===== src/rtl/busy_arbiter_if.sv =====
// Request/grant bundle between the requesters, the shared resource and
// busy_arbiter.
//
// Handshake: a requester raises req[i] and holds it until gnt[i] rises.
// gnt[i] then stays high for the whole operation, and start pulses in the
// first grant cycle. The resource answers on res_busy, which is a plain level.
// The operation ends with a one-cycle done[i], plus timeout_err when res_busy
// never rose.
interface busy_arbiter_if #(
  parameter int NREQ = 4
) ();
  logic [NREQ-1:0] req;
  logic            res_busy;
  logic [NREQ-1:0] gnt;
  logic            start;
  logic [NREQ-1:0] done;
  logic            timeout_err;
  logic            arb_busy;

  // Requesters and the resource side.
  modport master (
    output req,
    output res_busy,
    input  gnt,
    input  start,
    input  done,
    input  timeout_err,
    input  arb_busy
  );

  // Arbiter side.
  modport slave (
    input  req,
    input  res_busy,
    output gnt,
    output start,
    output done,
    output timeout_err,
    output arb_busy
  );
endinterface


===== src/rtl/busy_arbiter.sv =====
// Round-robin arbiter that serialises access to one busy-signalling resource.
// It grants one requester, pulses start, follows res_busy until the resource
// finishes or the start times out, and pulses done to the owner. It then
// waits a guard gap before it arbitrates again.
module busy_arbiter #(
  parameter int NREQ          = 4,
  parameter int START_TIMEOUT = 8,
  parameter int GUARD_CYCLES  = 4
) (
  input  logic                 clk,
  input  logic                 reset,
  busy_arbiter_if.slave        io_bus,
  output logic [1:0]           o_state
);

  localparam int PW   = (NREQ > 1) ? $clog2(NREQ) : 1;
  localparam int CMAX = (START_TIMEOUT > GUARD_CYCLES) ? START_TIMEOUT : GUARD_CYCLES;
  localparam int CW   = $clog2(CMAX + 1);

  // Value the counter holds on the last low sample and on the last guard cycle.
  localparam logic [CW-1:0] TO_LAST    = CW'(START_TIMEOUT - 1);
  localparam logic [CW-1:0] GUARD_LAST = (GUARD_CYCLES > 0) ? CW'(GUARD_CYCLES - 1) : '0;
  localparam logic [PW-1:0] PTR_RST    = PW'(NREQ - 1);

  typedef enum logic [1:0] {
    S_IDLE      = 2'd0,
    S_WAIT_BUSY = 2'd1,
    S_BUSY      = 2'd2,
    S_GUARD     = 2'd3
  } state_t;

  state_t          r_state, w_state_nxt;
  logic [PW-1:0]   r_ptr, w_ptr_nxt;
  logic [CW-1:0]   r_cnt, w_cnt_nxt;
  logic [NREQ-1:0] r_gnt, w_gnt_nxt;
  logic            r_start, w_start_nxt;
  logic [NREQ-1:0] r_done, w_done_nxt;
  logic            r_timeout_err, w_timeout_err_nxt;
  logic            w_end_op;
  logic [PW-1:0]   w_win;
  logic [NREQ-1:0] w_win_onehot;

  // Return the first set request above ptr, wrapping modulo NREQ.
  function automatic logic [PW-1:0] rr_pick(input logic [NREQ-1:0] req,
                                            input logic [PW-1:0]   ptr);
    logic [PW-1:0] win;
    logic          found;
    int            idx;
    win   = ptr;
    found = 1'b0;
    for (int i = 1; i <= NREQ; i++) begin
      idx = (int'(ptr) + i) % NREQ;
      if (!found && req[PW'(idx)]) begin
        found = 1'b1;
        win   = PW'(idx);
      end
    end
    return win;
  endfunction

  // Round-robin winner among the current requests.
  always_comb begin
    w_win        = rr_pick(io_bus.req, r_ptr);
    w_win_onehot = {{(NREQ-1){1'b0}}, 1'b1} << w_win;
  end

  // Next state and next register values. Every field defaults to "hold",
  // and the pulses default to low.
  always_comb begin
    w_state_nxt       = r_state;
    w_ptr_nxt         = r_ptr;
    w_cnt_nxt         = r_cnt;
    w_gnt_nxt         = r_gnt;
    w_start_nxt       = 1'b0;
    w_done_nxt        = '0;
    w_timeout_err_nxt = 1'b0;
    w_end_op          = 1'b0;

    case (r_state)
      S_IDLE: begin
        if (|io_bus.req) begin
          w_state_nxt = S_WAIT_BUSY;
          w_gnt_nxt   = w_win_onehot;
          w_start_nxt = 1'b1;
          w_ptr_nxt   = w_win;
          w_cnt_nxt   = '0;
        end
      end
      S_WAIT_BUSY: begin
        // The resource cannot react inside the start cycle, so res_busy is
        // only sampled from the cycle after start.
        if (!r_start) begin
          if (io_bus.res_busy) begin
            w_state_nxt = S_BUSY;
          end else if (r_cnt == TO_LAST) begin
            w_end_op          = 1'b1;
            w_timeout_err_nxt = 1'b1;
          end else begin
            w_cnt_nxt = r_cnt + CW'(1);
          end
        end
      end
      S_BUSY: begin
        if (!io_bus.res_busy) begin
          w_end_op = 1'b1;
        end
      end
      S_GUARD: begin
        // The done cycle is the first guard cycle.
        if (r_cnt == GUARD_LAST) begin
          w_state_nxt = S_IDLE;
        end else begin
          w_cnt_nxt = r_cnt + CW'(1);
        end
      end
      default: begin
        w_state_nxt = S_IDLE;
      end
    endcase

    // Common end of an operation: release the grant and tell the owner.
    if (w_end_op) begin
      w_done_nxt  = r_gnt;
      w_gnt_nxt   = '0;
      w_cnt_nxt   = '0;
      w_state_nxt = (GUARD_CYCLES == 0) ? S_IDLE : S_GUARD;
    end
  end

  // State and output registers. An asynchronous reset aborts any operation
  // in flight.
  always_ff @(posedge clk or posedge reset) begin
    if (reset) begin
      r_state       <= S_IDLE;
      r_ptr         <= PTR_RST;
      r_cnt         <= '0;
      r_gnt         <= '0;
      r_start       <= 1'b0;
      r_done        <= '0;
      r_timeout_err <= 1'b0;
    end else begin
      r_state       <= w_state_nxt;
      r_ptr         <= w_ptr_nxt;
      r_cnt         <= w_cnt_nxt;
      r_gnt         <= w_gnt_nxt;
      r_start       <= w_start_nxt;
      r_done        <= w_done_nxt;
      r_timeout_err <= w_timeout_err_nxt;
    end
  end

  assign io_bus.gnt         = r_gnt;
  assign io_bus.start       = r_start;
  assign io_bus.done        = r_done;
  assign io_bus.timeout_err = r_timeout_err;
  assign io_bus.arb_busy    = (r_state != S_IDLE);
  assign o_state            = r_state;

endmodule


===== src/flat_wrapper.sv =====
// flat-port wrapper written by rule: the top's interface ports become plain ports
module busy_arbiter_flat 
#(
  parameter int NREQ          = 4,
  parameter int START_TIMEOUT = 8,
  parameter int GUARD_CYCLES  = 4
)
  (clk, reset, o_state, io_bus_req, io_bus_res_busy, io_bus_gnt, io_bus_start, io_bus_done, io_bus_timeout_err, io_bus_arb_busy);
  busy_arbiter_if #(.NREQ(NREQ)) io_bus_i ();
  input  logic clk;
  input  logic reset;
  output logic [1:0] o_state;
  input wire logic [$bits(io_bus_i.req)-1:0] io_bus_req;
  input wire logic [$bits(io_bus_i.res_busy)-1:0] io_bus_res_busy;
  output wire logic [$bits(io_bus_i.gnt)-1:0] io_bus_gnt;
  output wire logic [$bits(io_bus_i.start)-1:0] io_bus_start;
  output wire logic [$bits(io_bus_i.done)-1:0] io_bus_done;
  output wire logic [$bits(io_bus_i.timeout_err)-1:0] io_bus_timeout_err;
  output wire logic [$bits(io_bus_i.arb_busy)-1:0] io_bus_arb_busy;
  assign io_bus_i.req = io_bus_req;
  assign io_bus_i.res_busy = io_bus_res_busy;
  assign io_bus_gnt = io_bus_i.gnt;
  assign io_bus_start = io_bus_i.start;
  assign io_bus_done = io_bus_i.done;
  assign io_bus_timeout_err = io_bus_i.timeout_err;
  assign io_bus_arb_busy = io_bus_i.arb_busy;
  busy_arbiter #(.NREQ(NREQ), .START_TIMEOUT(START_TIMEOUT), .GUARD_CYCLES(GUARD_CYCLES)) u_core (.clk(clk), .reset(reset), .io_bus(io_bus_i), .o_state(o_state));
endmodule

===== config.mk =====
export PLATFORM = asap7
export DESIGN_NAME = busy_arbiter_flat
export DESIGN_NICKNAME = d
export VERILOG_FILES = /design/src/rtl/busy_arbiter_if.sv /design/src/rtl/busy_arbiter.sv /design/src/flat_wrapper.sv
export SDC_FILE = /design/constraint.sdc
export NUM_CORES = 1
export LEC_CHECK = 0
export BUFFER_PORTS_ARGS = -buffer_cell BUFx2_ASAP7_75t_R
export CAP_MARGIN = 30
export CORE_AREA = 0.5 0.5 6.3 6.5
export CORNER = BC
export CTS_BUF_LIST = BUFx2_ASAP7_75t_R
export CTS_CLUSTER_DIAMETER = 25
export DETAILED_ROUTE_END_ITERATION = 8
export DIE_AREA = 0 0 6.8 7
export GPL_TIMING_DRIVEN = 0
export MAX_ROUTING_LAYER = M5
export PLACE_DENSITY = 0.76
export SLEW_MARGIN = 20
export SYNTH_ARGS = -nofsm -noshare
export SYNTH_HDL_FRONTEND = slang
export SYNTH_SLANG_ARGS = --single-unit

===== constraint.sdc =====
# times in ps, capacitances in fF
create_clock -name clk -period 185 [get_ports clk]
set_clock_uncertainty 20 [all_clocks]
set_input_delay 27.75 -clock clk [delete_from_list [all_inputs] [get_ports clk]]
set_output_delay 27.75 -clock clk [all_outputs]
set_load 0.5 [all_outputs]

After elaboration in Yosys (flattened, before gate mapping)
Index checks and enable logic that the tools add are counted.

Flip-flop bits (word level): 18. Latch bits: 0. RAM bits: 0. ROM bits: 0. Output and inout bits: 13. Logic and storage cells: 89. Memories kept: 0.

Add/sub/neg operators: 5. Multiply operators: 0. Div/mod/pow operators: 0. $lt $le $gt $ge: 4. Eq/ne operators: 12. Shifts and indexed selects: 1. Muxes and demuxes: 44. Bitwise operators: 0. Reductions and logical operators: 16.

Operators with widths (number): 2-to-1 mux 4 bit (10); 2-to-1 mux 1 bit (18); 2-to-1 mux 2 bit (9); < comparator 2 x 4 -> 1 bit, second input constant (4); inequality test 3 x 2 -> 1 bit, second input constant (4); case mux 4 bit (3 select lines) (1); binary-select mux 1 bit (select 2 bit) (4); inequality test 3 x 1 -> 1 bit, second input constant (2); case mux 2 bit (3 select lines) (1); AND reduction 6 bit (1); nonzero test 2 bit (3); AND reduction 5 bit (1); adder 2 x 1 -> 2 bit, second input constant (2); adder 2 bit, second input constant (2); adder 4 x 1 -> 4 bit, second input constant (1); == test 2 bit, second input constant (2); == test 4 x 2 -> 1 bit, second input constant (1); == test 4 x 3 -> 1 bit, second input constant (1); AND reduction 2 bit (2); nonzero test 4 bit (1); OR reduction 4 bit (1); << shifter 1 x 2 -> 4 bit, first input constant (1); logical AND 1 bit (3); zero test 1 bit (3); other kinds (4) (4).

Logic depth before layout (Yosys ltp)
Gate-level depths: netlist (run 1).

Depth in word-level cells: 18. Depth in mapped cells: 7. Gate-level depth less buffers: 6.

Least setup slack after synthesis (run 1)
No wires, ideal clock.

Path kind: flip-flop to flip-flop. Start point: reg u_core.r_state[0], in the netlist u_core.o_state[0]. End point: reg u_core.r_gnt[3], in the netlist u_core.io_bus.gnt[3]. Arrival: 173.0 ps. Setup slack: -22.9 ps. Stages on the path, launching flop included: 6. Path buffers: 1. Period minus slack after synthesis: 207.9 ps. Path through: DFFASRHQNx1 -> BUFx4f -> OR3x4 -> OA211x2 -> NAND2x2 -> AO32x2.

Longest elaborated chain between the ends: 4. Elaborated cells between the ends (all ways): 8. Those cells by class: eq/ne: 2; mux: 2; reduce/logical: 4.

RTL lines: from (decl) (line busy_arbiter.sv:32) `state_t r_state, w_state_nxt;`; from (signal assigned) (line busy_arbiter.sv:142) `r_state <= w_state_nxt;`; == test 2 bit or == test 2 x 1 -> 1 bit (tied branches) (line busy_arbiter.sv:79) `case (r_state)`; case mux 1 bit (2 select lines) (line busy_arbiter.sv:79); nonzero test 2 bit (no line); AND reduction 2 bit (no line); to (signal assigned) (line busy_arbiter.sv:145) `r_gnt <= w_gnt_nxt;`; to (decl) (line busy_arbiter.sv:35) `logic [NREQ-1:0] r_gnt, w_gnt_nxt;`.

Several ways; a longest one is shown, not always the timed one. A chain may end at the register's enable or synchronous reset.

Final worst setup path (run 1)
Start point: reg u_core.r_state[0], in the netlist u_core.o_state[0]. End point: reg u_core.r_cnt[1].

Longest elaborated chain between the ends: 4. Elaborated cells between the ends (all ways): 14. Those cells by class: eq/ne: 8; mux: 3; reduce/logical: 3.

RTL lines: == test 2 bit or == test 2 x 1 -> 1 bit (tied branches) (line busy_arbiter.sv:79); case mux 1 bit (2 select lines) (line busy_arbiter.sv:79); inequality test 3 x 2 -> 1 bit (no line), or another cell as far along; AND reduction 6 bit (no line); to (signal assigned) (line busy_arbiter.sv:144) `r_cnt <= w_cnt_nxt;`; to (decl) (line busy_arbiter.sv:34) `logic [CW-1:0] r_cnt, w_cnt_nxt;`.

Several ways; a longest one is shown, not always the timed one.

==> impl_metrics.tcl, run 1 <==
set metrics [dict create \
    synth_comb_area_leader "simple AND/OR/NAND/NOR gates" \
    required_ps 187 \
    synthCells 121 \
    synth_top_area_cell "DFFASRHQNx1" \
    reg2reg_from "u_core.o_state[0]" \
    power_frac_comb_pct 67.4 \
    crit_path_max_fanout 8 \
    ys_ff_latch 18 \
    tightest_slew_ps 113 \
    drt_drc_violations_left 0 \
    yosys_warnings 1 \
    max-cap-violations 0 \
    async_flop_share_pct 100 \
    finalWirelength_microns 293 \
    max-vdd-ir-drop_mv 18.1 \
    synth_cell_types 32 \
    cts_sinks 18 \
    drive_above_1_share_pct 44.4 \
    period_share_pct 111 \
    crit_arrival_ps 208 \
    hold_viol 0 \
    cts.clk_slew.worst_paths_ps 21 \
    violations "negative setup slack" \
    p_sw_uw 361 \
    synth_area_leaders "DFFASRHQNx1 (42%), OA21x2 (6.3%), INVx1 (5.7%)" \
    grt.total_usage_pct 10.3 \
    fp.dieH_microns 7 \
    clock_latency_ps 32 \
    clkPwrFrac_pct 7.0 \
    final_common_cell "BUFx2" \
    antenna_left 0 \
    grt_max_degree 19 \
    overflow 0 \
    hpwl_microns 202 \
    numCtsBuffers 3 \
    fillCellCount 183 \
    layout_setup_ws_ps -21.0 \
    dpl-instance-area_sq_um 19.6 \
    reg2reg_slack_ps -21 \
    timing.setup.critical_path_class "reg -> reg" \
    port-buffer-count 19 \
    die_x_microns 6.80 \
    synth_simple_gate_area_share_pct 29.3 \
    num_vias 1246 \
    nNetsFinal 189 \
    hold_path_class "in -> async" \
    syn_area_sq_um 16.1 \
    antennaDiodeCount 0 \
    slew_violations 0 \
    final_area_sq_um 21.9 \
    die-area_sq_um 47.6 \
    period_minus_slack_ps 206 \
    synth_compound_area_share_pct 17.1 \
    vias_per_cell 5.56 \
    cts-root-buf "BUFx2" \
    start_kind "register" \
    crit_path_end_kind "register" \
    fp.coreArea_sq_um 34.0 \
    worstReg2RegEnd "u_core.r_cnt[1]" \
    io_pins 20 \
    max_freq_mhz 4850 \
    tritoncts "built" \
    synthFlopType "DFFASRHQNx1" \
    power_density_nw_per_um2 42000 \
    drtIter0Drc 3 \
    syn_avg_cell_area_sq_um 0.133 \
    swShare_pct 39.3 \
    max_slew_margin_pct 64.6 \
    floorplan.rows 22 \
    final_cell_mix "BUFx2 (23), INVx1 (21), BUFx3 (21)" \
    synth-xor-area-share_pct 0.995 \
    syn_to_final_growth_pct 35.8 \
    htree_num_levels 1 \
    synth_top_area_share_pct 42.3 \
    cts_buffer_depth 2 \
    synth-seq-area-share_pct 42.3 \
    synth_fa_ha_area_share_pct 0 \
    grt_pass1_wl_microns 468 \
    drtPass1Iterations 3 \
    post-route-util_pct 64.4 \
    start_util_pct 47.4 \
    rr_worst_depth 6 \
    wl_per_cell_microns 1.31 \
    seqPwrFrac_pct 25.6 \
    grt_pass1_vias 1126 \
    status "finished, violations left" \
    p_int_uw 559 \
    setup_viol 15 \
    gp_congestion 0.515 \
    grt_setup_unrepaired "true" \
    p_leak_uw 0.0117 \
]
-- flip-flops by register name (all words and copies together) (netlist names) --
name                       count
u_core.io_bus.gnt              4
u_core.r_cnt                   4
u_core.io_bus.timeout_err      1
u_core.o_state                 2
u_core.r_ptr                   2
u_core.io_bus.start            1
u_core.io_bus.done             4
-- layer usage --
| metal | track usage, % | up-vias | wire length [microns] |
|---|---|---|---|
| M1 | - | 503 | - |
| M2 | 18.7 | 663 | 106 |
| M3 | 15.2 | 63 | 153 |
| M4 | 1.67 | 17 | 18 |
| M5 | 3.63 | 0 | 15 |
| M6 | - | 0 | 0 |
| M7 | - | - | 0 |
-- layout make-up --
class | instances | area (sq um) | area share [%]
clock buffers | 3 | 0.219 | 0.999
inverters | 23 | 1.11 | 5.06
multi-input cells | 74 | 7.95 | 36.3
well taps | 44 | 1.28 | 5.86
tie cells | 18 | 0.787 | 3.60
plain buffers | 5 | 0.612 | 2.80
flip-flops and latches | 18 | 6.82 | 31.2
repair buffers | 39 | 3.12 | 14.2
-- per-stage QoR --
step	TNS, ps	hold slack [ps]	power (uW)	setup slack (ps)	cells
after CTS	-215	11.8	858	-21.3	213
after global placement	-174	28.6	729	-22.8	201
after floorplan	-124	18.6	661	-18.1	138
after detailed placement	-203	29.1	739	-25.3	201
after global routing	-276	14.0	950	-24.6	224
final	-236	11.5	920	-21.0	224
-- power groups by stage --
stage / combinational (uW) / clock, uW / sequential, uW
global placement: 488 / 0 / 241
detailed placement: 496 / 0 / 243
finish: 620 / 64.3 / 235
global route: 644 / 69.3 / 237
floorplan: 422 / 0 / 239
CTS: 554 / 66.3 / 239
-- cell families (layout without fill, tap and decap cells) --
kind of cell / count (synthesis) / in the layout
and+or+nand+nor: 47 / 47
DFF: 18 / 18
buffers and inverters: 28 / 70
xor gates and xnor gates: 1 / 1
AOI/OAI and AO/OA: 26 / 26
other: 1 / 18
-- synth_stat cells (all sizes together) (2+ instances only) --
master     instances
OR2                3
INV               23
NAND2             10
OR3                9
AND4               5
OA21              10
DFFASRHQN         18
AND5               2
BUF                5
AO21               7
NOR2               4
AND3               6
AND2               5
OAI21              3
OA211              3
-- worst max-delay path, cell delays in order (launching register included) --
cell	delay (ps)
DFFASRHQNx1	49
BUFx3	20
NAND2x2	10
OR2x2	17
AND5x2	39
AND4x1	26
OR3x1	12
-- how the worst max path moves through the flow --
stage,startpoint,endpoint,slack [ps],cells past startpoint
2_1_floorplan,u_core.o_state[0],u_core.io_bus.gnt[3],-18,5
4_1_cts,u_core.o_state[0],u_core.io_bus.gnt[3],-21,5
5_1_grt,u_core.o_state[0],u_core.r_cnt[1],-25,7
3_5_place_dp,u_core.o_state[0],u_core.io_bus.gnt[3],-25,5
6_report,u_core.o_state[0],u_core.r_cnt[1],-21,6
3_3_place_gp,u_core.o_state[0],u_core.io_bus.gnt[3],-23,5
-- repair_timing --
item	4_1_cts	5_1_grt
gates resized for setup	2	2
setup buffers	8	11
endpoints found under the hold margin	2	0
hold buffers	1	0
setup endpoints to repair	14	15
pin swaps	8	14
No activity file was read; power rests on OpenSTA's default activity.
==> run 2: changes to the inputs <==
- BUFFER_PORTS_ARGS: -buffer_cell BUFx2_ASAP7_75t_R -> not set
- DONT_BUFFER_PORTS: not set -> 1
- PLACE_DENSITY: 0.76 -> 0.71
==> run 2 against run 1 <==
Effect of this change: the flow still finishes with violations (negative setup slack); final cell count is 7.1% lower; design area is 6.9% lower; count of clock-buffer cells in the layout stayed put; non-clock buffer count is 18 lower; hold slack worse by 10 ps; combinational power is 13% lower; fmax is 0.71% higher; via count is 8.0% lower; setup slack better by 1.5 ps; critical path type unchanged; largest cell class unchanged.
==> impl_metrics.tcl, run 2 (same netlist as run 1, synthesis figures left out) <==
set metrics [dict create \
    status "finished, violations left" \
    violations "negative setup slack" \
    max_slew_margin_pct 84.6 \
    final_area_sq_um 20.4 \
    finalWirelength_microns 255 \
    numCtsBuffers 3 \
    die_x_microns 6.80 \
    drt_drc_violations_left 0 \
    die-area_sq_um 47.6 \
    tritoncts "built" \
    tightest_slew_ps 49.2 \
    wl_m3_microns 126 \
    period_share_pct 111 \
    power_frac_comb_pct 63.9 \
    seqPwrFrac_pct 27.7 \
    cp_slowest_cell "DFFASRHQNx1" \
    required_ps 186 \
    m2_length_microns 99 \
    antenna_left 0 \
    dp_slack_ps -24.2 \
    grt.total_usage_pct 9.52 \
    cts-root-buf "BUFx2" \
    cts_sinks 18 \
    grt_pass1_wl_microns 443 \
    p_int_uw 502 \
    max-vdd-ir-drop_mv 19.0 \
    cts.clk_slew.worst_paths_ps 24 \
    start_kind "register" \
    wl_per_cell_microns 1.23 \
    max_freq_mhz 4890 \
    wl_m4_microns 24 \
    crit_path_end_kind "register" \
    crit_arrival_ps 205 \
    power_density_nw_per_um2 41300 \
    drtPass1Iterations 2 \
    syn_to_final_growth_pct 26.4 \
    layout_setup_ws_ps -19.6 \
    grt_max_degree 17 \
    swShare_pct 40.3 \
    dpl-instance-area_sq_um 18.2 \
    io_pins 20 \
    start_util_pct 47.4 \
    p_sw_uw 340 \
    nNetsFinal 172 \
    p_leak_uw 0.0106 \
    crit_path_max_fanout 9 \
    grt_pass1_vias 1039 \
    timing.setup.critical_path_class "reg -> reg" \
    num_vias 1146 \
    max-cap-violations 0 \
    fillCellCount 192 \
    drive_above_1_share_pct 39.0 \
    antennaDiodeCount 0 \
    final_cell_mix "INVx1 (20), DFFASRHQNx1 (18), TIEHIx1 (18)" \
    setup_viol 10 \
    critPathTopFamily "compound AO/OA/AOI/OAI gates" \
    floorplan.rows 22 \
    cts_buffer_depth 2 \
    critPathBufInv 2 \
    htree_num_levels 1 \
    fp.coreArea_sq_um 34.0 \
    grt_setup_unrepaired "true" \
    slew_violations 0 \
    hold_path_class "in -> reg" \
    clock_latency_ps 34 \
    gp_congestion 0.565 \
    clkPwrFrac_pct 8.4 \
    final_common_cell "INVx1" \
    fp.dieH_microns 7 \
    port-buffer-count 0 \
    hpwl_microns 180 \
    drtIter0Drc 9 \
    cp_cell_sequence "BUFx6f -> INVx6 -> OR3x4 -> OA211x2 -> NAND2x2 -> AO32x2" \
    max_stage_delay_ps 46 \
    overflow 0 \
    hold_viol 0 \
    period_minus_slack_ps 205 \
    vias_per_cell 5.51 \
]
run 2: cell types whose count changed in the layout (fill, tap and decap cells not counted), sizes merged:
cell,change
BUF,-18
INV,+2
run 2: worst reg2reg max path, stage delays in order (launching register included):
cell,delay [ps]
DFFASRHQNx1,46
BUFx6f,19
INVx6,9
OR3x4,33
OA211x2,31
NAND2x2,13
AO32x2,22
run 2: power groups by stage:
stage               logic (uW)  registers (uW)  clock network [uW]
detailed placement         453             243                   0
finish                     538             233                70.9
global placement           447             243                   0
CTS                        518             233                71.8
global route               563             236                75.4
floorplan                  422             239                   0
run 2: path summary, 6_finish.rpt:
kind                                       from                    to  slack, ps  cells after the start
min in group asynchronous                 reset       u_core.r_ptr[0]          6                      5
max in group asynchronous                 reset  u_core.io_bus.gnt[2]        112                      5
hold reg to reg            u_core.io_bus.gnt[2]  u_core.io_bus.gnt[2]         30                      2
setup / recovery              u_core.o_state[1]  u_core.io_bus.gnt[3]        -20                      6
setup reg to reg              u_core.o_state[1]  u_core.io_bus.gnt[3]        -20                      6
hold / removal                    io_bus_req[3]  u_core.io_bus.gnt[3]          1                      3
run 2: per-stage QoR:
step | utilization (%) | hold WS (ps) | TNS [ps] | power (uW) | cells
final | 59.9 | 1.02 | -134 | 842 | 208
after global routing | 59.9 | 1.26 | -201 | 874 | 208
after CTS | 59.1 | 0.0515 | -155 | 823 | 205
after detailed placement | 53.5 | 25.6 | -196 | 695 | 182
after global placement | 53.5 | 24.4 | -207 | 690 | 182
after floorplan | - | 18.6 | -124 | 661 | 138
run 2: area by class of cell:
| type | count | area, sq um | area share [%] |
|---|---|---|---|
| multi-input cells | 74 | 7.77 | 38.1 |
| flip-flops and latches | 18 | 6.82 | 33.5 |
| repair buffers | 21 | 1.69 | 8.30 |
| well taps | 44 | 1.28 | 6.29 |
| inverters | 23 | 1.14 | 5.58 |
| tie cells | 18 | 0.787 | 3.86 |
| plain buffers | 5 | 0.554 | 2.72 |
| clock buffers | 3 | 0.219 | 1.07 |
| clock inverters | 1 | 0.0583 | 0.286 |
| repair inverters | 1 | 0.0583 | 0.286 |
run 2: metal layers:
layer  track usage, %  up-vias  share of wire, %
M1                  -      469                 -
M4               2.04        8               9.4
M6                  -        0                 0
M5               2.18        0               2.0
M3               13.2       52                49
M7                  -        -                 0
M2               19.1      617                39
run 2: repair_timing:
action                     CTS  global route
resized for setup            3             1
cloned                       1             0
setup buffers                8             3
hold buffers                10             0
pin swaps                    4             4
setup endpoints to repair   14            15
hold endpoints to repair    20             0
==> run 3: changes to the inputs <==
- clock period: 185 -> 170 ps (I/O delays scaled with it)
==> run 3 against run 2 <==
Effect of this change: the flow still finishes with violations (negative setup slack); sequential power up 10%; setup slack worse by 20 ps; largest power group unchanged; non-clock buffer count down 3; via count is 0.26% lower; design area decreased by 0.36%; first-iteration DRC count unchanged; sequential cell count is the same; total power up 6.7%; hold slack better by 1.7 ps.
==> impl_metrics.tcl, run 3 (same netlist as run 1, synthesis figures left out) <==
set metrics [dict create \
    status "finished, violations left" \
    violations "negative setup slack" \
    cp_slowest_cell "DFFASRHQNx1" \
    required_ps 171 \
    cp_cell_sequence "BUFx6f -> OR3x4 -> OA211x2 -> NAND2x2 -> AO32x2" \
    hpwl_microns 188 \
    die-area_sq_um 47.6 \
    antennaDiodeCount 0 \
    cts_buffer_depth 2 \
    cts_sinks 18 \
    crit_path_end_kind "register" \
    hold_path_class "in -> reg" \
    critPathTopFamily "flip-flops" \
    syn_to_final_growth_pct 26.0 \
    gp_congestion 0.542 \
    layout_setup_ws_ps -39.5 \
    start_kind "register" \
    drtPass1Iterations 2 \
    period_minus_slack_ps 210 \
    clock_latency_ps 33 \
    max-vdd-ir-drop_mv 19.6 \
    post-route-util_pct 59.7 \
    grt_pass1_wl_microns 434 \
    m2_length_microns 92 \
    timing.setup.critical_path_class "reg -> reg" \
    hold_viol 0 \
    floorplan.rows 22 \
    numCtsBuffers 3 \
    wl_m4_microns 24 \
    grt_pass1_vias 1051 \
    grt_setup_unrepaired "true" \
    crit_arrival_ps 210 \
    drt_drc_violations_left 0 \
    finalPower_uw 899 \
    grt_max_degree 17 \
    drive_above_1_share_pct 38.1 \
    htree_num_levels 1 \
    finalWirelength_microns 252 \
    fp.dieH_microns 7 \
    max_freq_mhz 4770 \
    grt.total_usage_pct 9.48 \
    power_density_nw_per_um2 44200 \
    wl_per_cell_microns 1.24 \
    num_vias 1143 \
    final_cell_mix "INVx1 (20), DFFASRHQNx1 (18), TIEHIx1 (18)" \
    drtIter0Drc 9 \
    max_slew_margin_pct 84.5 \
    start_util_pct 47.4 \
    fin_cells 204 \
    overflow 0 \
    max-cap-violations 0 \
    cts.clk_slew.worst_paths_ps 23 \
    dp_cells 182 \
    tightest_slew_ps 49.8 \
    vias_per_cell 5.60 \
    crit_path_max_fanout 5 \
    wl_m3_microns 126 \
    port-buffer-count 0 \
    max_stage_delay_ps 58 \
    p_leak_uw 0.0101 \
    io_pins 20 \
    final_common_cell "INVx1" \
    fp.coreArea_sq_um 34.0 \
    setup_viol 14 \
    tns_ps -410 \
    tritoncts "built" \
    antenna_left 0 \
    cts-root-buf "BUFx2" \
    critPathBufInv 1 \
    period_share_pct 123 \
    die_x_microns 6.80 \
    slew_violations 0 \
    nNetsFinal 168 \
]
## run 3: through the flow
step / cell area, sq um / hold WS (ps) / setup slack, ps
after global routing: 20.3 / 2.08 / -42.9
after floorplan: 17.0 / 16.4 / -33.1
final: 20.3 / 2.77 / -39.5
after global placement: 18.3 / 22.1 / -38.2
after detailed placement: 18.3 / 22.5 / -39.0
after CTS: 20.0 / 2.65 / -39.5
## run 3: worst paths after layout
| path | cells past startpoint | slack, ps | start | endpoint |
|---|---|---|---|---|
| setup / recovery | 5 | -40 | u_core.o_state[0] | u_core.io_bus.gnt[3] |
| hold reg to reg | 2 | 28 | u_core.io_bus.gnt[3] | u_core.io_bus.done[3] |
| min in group asynchronous | 5 | 3 | reset | u_core.r_ptr[1] |
| setup reg to reg | 5 | -40 | u_core.o_state[0] | u_core.io_bus.gnt[3] |
| max in group asynchronous | 5 | 99 | reset | u_core.r_cnt[3] |
| hold / removal | 3 | 3 | io_bus_req[1] | u_core.r_ptr[1] |
## run 3: final cells by class
class                           count  area, sq um
Inverter                           23         1.11
Tie cell                           18        0.787
Sequential cell                    18         6.82
Clock buffer                        3        0.219
Timing Repair Buffer               18         1.53
Buffer                              5        0.554
Multi-Input combinational cell     74         7.95
Clock inverter                      1       0.0583
Fill cell                         199         13.7
Tap cell                           44         1.28
## run 3: report_power, final
part	switching (uW)	internal (uW)	leakage (uW)
logic	276	290	0.00798
registers	38.2	219	0.00198
clock network	49.7	26.0	0.000163
total	363	535	0.0101
## run 3: layer usage
layer | share of wire [%] | track usage, %
M2 | 37 | 16.9
M3 | 50 | 14.1
M4 | 9.5 | 2.14
M5 | 3.6 | 2.91
M6 | 0 | -
M7 | 0 | -
## run 3: repair_timing
action	in CTS	in global routing
gates resized for setup	2	0
setup buffers	4	3
pin swaps	7	2
hold buffers	11	0
hold endpoints to repair	22	0
setup endpoints to repair	15	15
## run 3: worst register-to-register path, delay by kind of cell, from the launching register on
kind	cells	stage delay, ps
buffers and inverters	1	21
DFF	1	58
and+or+nand+nor	2	46
AOI/OAI and AO/OA	2	52
